$ cat config.mk
export PLATFORM = asap7
export DESIGN_NAME = rectangle128_enc_core_flat
export DESIGN_NICKNAME = d
export VERILOG_FILES = /design/src/rtl/rectangle128_enc_if.sv /design/src/rtl/rectangle128_enc_core.sv /design/src/flat_wrapper.sv
export SDC_FILE = /design/constraint.sdc
export NUM_CORES = 2
export LEC_CHECK = 0
export BUFFER_PORTS_ARGS = -buffer_cell BUFx3_ASAP7_75t_R
export CORE_AREA = 1 1 51.4 51.6
export CORNER = BC
export CTS_CLUSTER_DIAMETER = 50
export DETAILED_ROUTE_END_ITERATION = 16
export DIE_AREA = 0 0 52.4 52.6
export PLACE_DENSITY = 0.68
export SLEW_MARGIN = 5
export SYNTH_ARGS = -nofsm -noshare
export SYNTH_HDL_FRONTEND = slang
export SYNTH_SLANG_ARGS = --single-unit
$ cat constraint.sdc
# times in ps, capacitances in fF
create_clock -name Clk -period 390 [get_ports Clk]
set_clock_uncertainty 5 [all_clocks]
set_input_delay 78 -clock Clk [delete_from_list [all_inputs] [get_ports Clk]]
set_output_delay 78 -clock Clk [all_outputs]
set_load 2 [all_outputs]
$ cat src/rtl/rectangle128_enc_if.sv
// Block/key-load bus between the RECTANGLE-128 core and its surroundings.
// The master side is the key generator plus the block producer/consumer; the slave side is the core.
interface rectangle128_enc_if #(
    parameter int ADDR_W = 5
);
    logic              flush_mem;
    logic              WE_mem;
    logic [ADDR_W-1:0] WAddr_mem;
    logic [63:0]       KeyIn_mem;
    logic              keys_loaded;
    logic              in_valid;
    logic              in_ready;
    logic [63:0]       in_data;
    logic              out_valid;
    logic              out_ready;
    logic [63:0]       out_data;

    modport master (
        output flush_mem, WE_mem, WAddr_mem, KeyIn_mem, in_valid, in_data, out_ready,
        input  keys_loaded, in_ready, out_valid, out_data
    );

    modport slave (
        input  flush_mem, WE_mem, WAddr_mem, KeyIn_mem, in_valid, in_data, out_ready,
        output keys_loaded, in_ready, out_valid, out_data
    );
endinterface

$ cat src/rtl/rectangle128_enc_core.sv
// Iterative RECTANGLE-128 encryptor: one round per clock over a locally held round-key store.
// state | meaning
// IDLE  | waiting for a plaintext; in_ready when keys are loaded
// ROUND | applying round rnd (0..NUM_ROUNDS-1) to the state register
// OUT   | ciphertext held on out_data until out_ready
module rectangle128_enc_core #(
    parameter int NUM_ROUNDS = 25,
    parameter int ADDR_W     = 5
) (
    input logic               Clk,
    input logic               RstN,
    rectangle128_enc_if.slave bus
);
    localparam logic [ADDR_W-1:0] LAST_KEY = ADDR_W'(NUM_ROUNDS);
    localparam logic [ADDR_W-1:0] LAST_RND = ADDR_W'(NUM_ROUNDS - 1);
    // S-box entry i lives in bits [4i +: 4]
    localparam logic [63:0] SBOX_TBL = 64'h24F8_D30B_97E1_AC56;

    typedef enum logic [1:0] {
        IDLE,
        ROUND,
        OUT
    } state_t;

    state_t            fsm;
    logic [ADDR_W-1:0] rnd;
    logic [63:0]       s;
    logic [63:0]       key_mem [0:NUM_ROUNDS];
    logic              keys_loaded;
    logic              in_ready;
    logic              out_valid;
    logic [63:0]       out_data;
    logic [63:0]       rnd_out;

    function automatic logic [63:0] round_fn(input logic [63:0] x);
        logic [15:0] r0, r1, r2, r3;
        logic [3:0]  col;
        r0 = '0;
        r1 = '0;
        r2 = '0;
        r3 = '0;
        for (int j = 0; j < 16; j++) begin
            col   = SBOX_TBL[{x[48+j], x[32+j], x[16+j], x[j], 2'b00} +: 4];
            r0[j] = col[0];
            r1[j] = col[1];
            r2[j] = col[2];
            r3[j] = col[3];
        end
        return {{r3[2:0], r3[15:3]}, {r2[3:0], r2[15:4]}, {r1[14:0], r1[15]}, r0};
    endfunction

    assign rnd_out         = round_fn(s ^ key_mem[rnd]);
    assign in_ready        = (fsm == IDLE) && keys_loaded;
    assign bus.in_ready    = in_ready;
    assign bus.keys_loaded = keys_loaded;
    assign bus.out_valid   = out_valid;
    assign bus.out_data    = out_data;

    always_ff @(posedge Clk) begin
        if (bus.WE_mem && (bus.WAddr_mem <= LAST_KEY)) begin
            key_mem[bus.WAddr_mem] <= bus.KeyIn_mem;
        end
    end

    // Clearing (flush or a restart at key 0) takes priority over completing the set
    always_ff @(posedge Clk or negedge RstN) begin
        if (!RstN) begin
            keys_loaded <= 1'b0;
        end else if (bus.flush_mem || (bus.WE_mem && (bus.WAddr_mem == '0))) begin
            keys_loaded <= 1'b0;
        end else if (bus.WE_mem && (bus.WAddr_mem == LAST_KEY)) begin
            keys_loaded <= 1'b1;
        end
    end

    always_ff @(posedge Clk or negedge RstN) begin
        if (!RstN) begin
            fsm       <= IDLE;
            rnd       <= '0;
            s         <= '0;
            out_valid <= 1'b0;
            out_data  <= '0;
        end else begin
            case (fsm)
                IDLE: begin
                    if (bus.in_valid && in_ready) begin
                        s   <= bus.in_data;
                        rnd <= '0;
                        fsm <= ROUND;
                    end
                end
                ROUND: begin
                    s   <= rnd_out;
                    rnd <= rnd + 1'b1;
                    if (rnd == LAST_RND) begin
                        out_data  <= rnd_out ^ key_mem[LAST_KEY];
                        out_valid <= 1'b1;
                        fsm       <= OUT;
                    end
                end
                OUT: begin
                    if (bus.out_ready) begin
                        out_valid <= 1'b0;
                        fsm       <= IDLE;
                    end
                end
                default: fsm <= IDLE;
            endcase
        end
    end
endmodule

$ cat src/flat_wrapper.sv
// flat-port wrapper written by rule: the top's interface ports become plain ports
module rectangle128_enc_core_flat 
#(
    parameter int NUM_ROUNDS = 25,
    parameter int ADDR_W     = 5
)
  (Clk, RstN, bus_flush_mem, bus_WE_mem, bus_WAddr_mem, bus_KeyIn_mem, bus_in_valid, bus_in_data, bus_out_ready, bus_keys_loaded, bus_in_ready, bus_out_valid, bus_out_data);
  rectangle128_enc_if #(.ADDR_W(ADDR_W)) bus_i ();
  input logic Clk;
  input logic RstN;
  input wire logic [$bits(bus_i.flush_mem)-1:0] bus_flush_mem;
  input wire logic [$bits(bus_i.WE_mem)-1:0] bus_WE_mem;
  input wire logic [$bits(bus_i.WAddr_mem)-1:0] bus_WAddr_mem;
  input wire logic [$bits(bus_i.KeyIn_mem)-1:0] bus_KeyIn_mem;
  input wire logic [$bits(bus_i.in_valid)-1:0] bus_in_valid;
  input wire logic [$bits(bus_i.in_data)-1:0] bus_in_data;
  input wire logic [$bits(bus_i.out_ready)-1:0] bus_out_ready;
  output wire logic [$bits(bus_i.keys_loaded)-1:0] bus_keys_loaded;
  output wire logic [$bits(bus_i.in_ready)-1:0] bus_in_ready;
  output wire logic [$bits(bus_i.out_valid)-1:0] bus_out_valid;
  output wire logic [$bits(bus_i.out_data)-1:0] bus_out_data;
  assign bus_i.flush_mem = bus_flush_mem;
  assign bus_i.WE_mem = bus_WE_mem;
  assign bus_i.WAddr_mem = bus_WAddr_mem;
  assign bus_i.KeyIn_mem = bus_KeyIn_mem;
  assign bus_i.in_valid = bus_in_valid;
  assign bus_i.in_data = bus_in_data;
  assign bus_i.out_ready = bus_out_ready;
  assign bus_keys_loaded = bus_i.keys_loaded;
  assign bus_in_ready = bus_i.in_ready;
  assign bus_out_valid = bus_i.out_valid;
  assign bus_out_data = bus_i.out_data;
  rectangle128_enc_core #(.NUM_ROUNDS(NUM_ROUNDS), .ADDR_W(ADDR_W)) u_core (.Clk(Clk), .RstN(RstN), .bus(bus_i));
endmodule
======== Yosys cells after proc, flatten, opt, wreduce, memory -nomap -nowiden ========
Memory sizes are Yosys's and may differ from the RTL's.
Cells that the tools add are included.
storage, ports and cells
  register bits ........................... 137
  bits in writable memories ............... 1664
  bits of input ports ..................... 139
  output and inout port bits .............. 67
  word-level logic and storage cells ...... 64
  memories kept ........................... 1
memories
  name            depth  bits a word  rd ports  clocked after Yosys merged registers in  wr ports  line                         text
  u_core.key_mem  26     64           2         0                                        1         rectangle128_enc_core.sv:28  logic [63:0] key_mem [0:NUM_ROUNDS];
cells by class
  add/subtract/negate cells ............... 1
  order comparisons ....................... 1
  eq/ne operators ......................... 7
  shifts and indexed selects .............. 16
  muxes and demuxes ....................... 15
  bitwise gates (word level) .............. 2
  reductions and logical operators ........ 15
operator list
  kind                     number
  $shiftx 64x7->4 const A  16
  $pmux 64 s2              1
  $xor 64x64->64           2
  $mux 64                  1
  $eq 5x5->1 const B       2
  $pmux 5 s2               1
  $mux 1                   6
  $mux 2                   3
  $pmux 2 s3               1
  $reduce_and 3->1         2
  $reduce_bool 2->1        3
  $add 5x1->5 const B      1
  $le 5x5->1 const B       1
  $logic_and 1x1->1        5
  $logic_not 5->1          1
  $mux 5                   1
  $ne 2x2->1 const B       2
  $reduce_and 2->1         2
  $eq 2x1->1 const B       1
  $eq 2x2->1 const B       1
  $logic_not 2->1          1
  $ne 2x1->1 const B       1
  $pmux 1 s2               1
  $logic_or 1x1->1         1

======== Logic depth before layout (Yosys ltp) ========
  word-level depth ........................ 5
  depth in mapped cells ................... 14
  depth with buffers taken out ............ 10

======== Least setup slack after synthesis ========
OpenSTA, ideal clock, no wires.
  path kind ............................... flip-flop to flip-flop
  from .................................... reg u_core.rnd[0]
  to ...................................... reg u_core.out_data[47], in the netlist u_core.bus.out_data[47]
  setup time .............................. 14.8 ps
  arrival ................................. 323.4 ps
  data required time ...................... 370.2 ps
  setup slack ............................. 46.9 ps
  stages on the path, launching flop included .. 14
  path buffers ............................ 3
  period minus slack after synthesis ...... 343.1 ps
  cell sequence ........................... DFFASRHQNx1 > BUFx6f > BUFx6f > BUFx2 > AND2x2 > AO21x1 > AO222x2 > OAI21x1 > AND3x1 > XNOR2x2 > OR3x1 > OA211x2 > XOR2x2 > AO21x1
between the ends
  word-level cells in the longest chain between the ends .. 4
  elaborated cells on any way between the ends .. 6
  those cells by class .................... eq/ne: 1; shift: 1; bitwise: 2; reduce/logical: 1; memory: 1
ends and longest elaborated chain
  item                    line                         text
  from (decl)             rectangle128_enc_core.sv:26  logic [ADDR_W-1:0] rnd;
  from (signal assigned)  rectangle128_enc_core.sv:94  rnd <= rnd + 1'b1;
  $mem_v2 26x64           n/a
  $xor 64x64->64          rectangle128_enc_core.sv:52  assign rnd_out = round_fn(s ^ key_mem[rnd]);
  $shiftx 64x7->4         rectangle128_enc_core.sv:43  col = SBOX_TBL[{x[48+j], x[32+j], x[16+j], x[j], 2'b00} +: 4];
  $xor 64x64->64          rectangle128_enc_core.sv:96  out_data <= rnd_out ^ key_mem[LAST_KEY];
  to (signal assigned)    rectangle128_enc_core.sv:96
  to (decl)               rectangle128_enc_core.sv:32  logic [63:0] out_data;
Several ways; a longest one is shown, not always the timed one.
A chain may end at the register's enable or synchronous reset.

======== Worst setup path in the final report ========
  from .................................... reg u_core.rnd[1]
  to ...................................... reg u_core.out_data[26], in the netlist u_core.bus.out_data[26]
Same word-level chain as after synthesis.

==> results by group <==
Status
  – Status: complete, but fails checks
  – Failing checks: negative setup slack

Yosys
  – Mapped Cells: 9736
  – Post-synth cell types: 47
  – Ys flop type: DFFHQNx1
  – Simple-gate area share of the yosys netlist: 21.2%
  – Yosys warns: 1
  – Commonest cells in the netlist: AO21x1 (2172), NOR2x1 (1694), DFFHQNx1 (1664)
  – Synth top area cells: DFFHQNx1 (38%), AO21x1 (15%), NOR2x1 (12%), BUFx2 (4.6%), OA211x2 (4.2%)
  – Synthesized area: 1260 µm²
  – Top cell type's share of synthesized area: 38.5%
  – Count leader, synth: AO21x1
  – Area leader, netlist: DFFHQNx1
  – Async SR Flop Fraction: 7.61%
  – Adder-cell share of the synthesized area: 0.0104%
  – Largest family of logic cells by synthesized area: compound AO/OA/AOI/OAI gates
  – Area share of xor/xnor cells in the synthesized design: 2.60%
  – Area fraction in compound gates after synthesis: 26.6%
  – Sequential area share after synthesis: 42.6%
  – Flops & latches, synth: 1801
  – Syn_area_per_cell: 0.130 µm²

Power and ir drop
  – Clock Power Share: 16.7%
  – P per Cell Area: 27600 nW/µm²
  – Power Internal: 24.1 mW
  – PnR Total Power: 37.5 mW
  – Comb power frac: 53.6%
  – Max VDD drop: 12.1 mV
  – Sw power: 13.3 mW
  – Leak Pwr: 849 nW
  – Switching Share: 35.6%
  – Reg power frac: 29.8%

Routing
  – WL M2: 12.8 mm
  – 1st-iter DRT viols: 2296
  – DRC viols: 0
  – DR vias/cell: 8.55
  – Post-route ant nets: 0
  – M4 WL post-DR: 5.37 mm
  – M3 Wirelength: 16.7 mm
  – Via count: 89500
  – Routed wire length: 35.7 mm
  – Routed wire per std cell: 3.41 µm
  – DRT Pass-1 Iters: 7

Die
  – Initial Util: 49.6%
  – Die area: 2760 µm²
  – Die Span Y: 52.6 µm
  – Core footprint: 2540 µm²
  – # IOs: 206
  – Site Rows: 187
  – Die X: 52.4 µm

Worst setup path
  – Buffer and inverter count on the worst path: 3
  – Crit path max-delay cell type: DFFASRHQNx1
  – WS Path Type: reg -> reg
  – Reg2reg setup slack: -13 ps
  – Slowest stage delay, CP: 47 ps
  – CP Launch Point: u_core.rnd[1]
  – CP Capture Type: flop
  – Worst R2R Path Depth: 12
  – Startpoint type of the worst setup path: flop
  – CP Cell Sequence: BUFx6f -> BUFx12f -> BUFx12f -> OA211x2 -> OA21x2 -> AO21x1 -> OA21x2 -> XNOR2x2 -> XNOR2x2 -> XNOR2x1 -> XNOR2x2 -> OA21x2
  – Reg-to-Reg End: u_core.bus.out_data[26]
  – WP data required: 450 ps
  – Worst setup path endpoint: u_core.bus.out_data[26]
  – Crit. path cell count: 12
  – Critical Path Fanout Max: 42
  – Crit path arrival time: 463 ps
  – Worst R2R Start: u_core.rnd[1]
  – CP delay by family, top: compound AO/OA/AOI/OAI gates

CTS
  – Latest clock arrival within the worst-skew pair: 89 ps
  – CTS Root Cell: BUFx16f
  – CTS Buf Count: 92
  – CTS Buffer Depth: 3
  – CTS sink cnt: 1801
  – Reg clk slew, reported paths: 19 ps
  – CTS tree: done
  – H-tree depth: 3

Timing
  – Slew @ Worst Pin: 216 ps
  – Slew Viols, Final: 0
  – Crit share post-route: 103%
  – Final WS setup: -13.3 ps
  – Slew margin rel.: 32.4%
  – Final hold vios: 0
  – Setup TNS Final: -124 ps
  – # setup viols final: 29
  – RSZ-0062 raised after global routing: true
  – Max Freq: 2.48 GHz
  – Crit path time final: 403 ps

Placed design
  – Number of port buffers: 205
  – Post-DP HPWL: 24.1 mm
  – # placed instances: 10200
  – Placed cell areas: 1290 µm²
  – GPL Wtd Cong: 0.618

Cells and area
  – Final instance area: 1360 µm²
  – Core Util, Final: 53.5%
  – Share of cells above drive strength 1: 23.6%
  – Fillcell total: 12300
  – P&R area growth vs syn: 7.85%
  – Diode count: 0
  – Nets@finish: 9972
  – Final Non-Filler Cells: 10500

GRT
  – Vias in the first global route: 75100
  – Total congestion overflow: 0
  – GR Util All Layers: 14.7%
  – Wire length of the first global-routing pass: 49.3 mm
  – Pin count of the biggest net entering global routing: 58

Worst hold path
  – Hold Startpoint: bus_KeyIn_mem[8]
  – Min-Delay Path Class: in -> reg

Flow run
  – Max_cap viols: 0
-- routing by layer --
metal | share of wire [%] | track usage, %
M5 | 2.1 | 2.31
M4 | 15 | 5.61
M7 | 0 | 0
M6 | 0.036 | 0
M2 | 36 | 35.0
M3 | 47 | 29.1
-- cells by family after synthesis --
group | count (synthesis)
compound gates | 3285
xor+xnor | 202
other cells | 1
flops | 1801
simple gates | 3031
buf+inv | 1415
fa+ha+maj | 1
-- state kept, by name, indices dropped and copies added (netlist names) --
signal	flops
u_core.fsm	2
u_core.s	64
u_core.rnd	5
u_core.bus.out_valid	1
u_core.bus.keys_loaded	1
u_core.key_mem	1664
u_core.bus.out_data	64
-- area by class of cell --
cell class	count	area, µm²	area share, %
clock buffer	139	47.2	3.47
clock inverter	28	3.78	0.278
inverter	549	24.4	1.80
multi-input combinational	6521	640	47.0
sequential	1801	537	39.5
tap	563	16.4	1.21
tie	137	5.99	0.441
timing repair buffer	731	85.3	6.27
-- layout by cell type (no fill, tap or decap), types with 69 or more instances in the layout --
cell type	count
OR3x1	174
OA211x2	453
XNOR2x2	147
BUFx6f	162
NOR2x1	1686
INVx1	544
OR2x2	105
OAI21x1	128
NAND2x1	533
DFFASRHQNx1	137
AND2x2	387
TIEHIx1	137
AO221x1	69
AOI221x1	82
DFFHQNx1	1664
BUFx24	96
AO21x1	2171
BUFx3	459
OA21x2	174
-- per-stage QoR --
stage / hold slack, ps / setup slack, ps
after global routing: 7.47 / -14.6
after detailed placement: 36.0 / 8.41
after global placement: 35.3 / 6.07
final: 15.8 / -13.3
after floorplan: 31.9 / 46.9
after CTS: 0.208 / -2.22
-- power by group through the flow --
| stage | sequential (mW) | clock, mW | combinational [mW] |
|---|---|---|---|
| after floorplan | 11.1 | 0 | 16.4 |
| after global placement | 11.3 | 0 | 18.8 |
| after detailed placement | 11.3 | 0 | 18.9 |
| after CTS | 11.1 | 6.24 | 19.0 |
| after global routing | 11.2 | 6.43 | 20.7 |
| final | 11.2 | 6.24 | 20.1 |
-- worst register-to-register path: stages (launching register included) --
cell	delay, ps
DFFASRHQNx1	47
BUFx6f	21
BUFx12f	18
BUFx12f	37
OA211x2	76
OA21x2	17
AO21x1	18
OA21x2	27
XNOR2x2	33
XNOR2x2	28
XNOR2x1	19
XNOR2x2	24
OA21x2	15
-- worst min-delay path by stage --
stage | cells past startpoint | endpoint | slack (ps)
after detailed placement | 1 | u_core.s[47] | 36
after global placement | 1 | u_core.s[47] | 35
final | 2 | u_core.key_mem[25][8] | 16
after global routing | 3 | u_core.s[61] | 7
after CTS | 3 | u_core.s[61] | 0.2
after floorplan | 1 | u_core.s[40] | 32
-- timing repair --
| item | 4_1_cts | 5_1_grt |
|---|---|---|
| hold buffers | 25 | 0 |
| pin swaps | 5 | 83 |
| gates cloned | 0 | 32 |
| setup buffers | 3 | 51 |
| resized for setup | 8 | 176 |
| hold endpoints to repair | 57 | 0 |
| endpoints found under the setup margin | 9 | 103 |
Note: power is estimated with default switching activity, not from simulation.
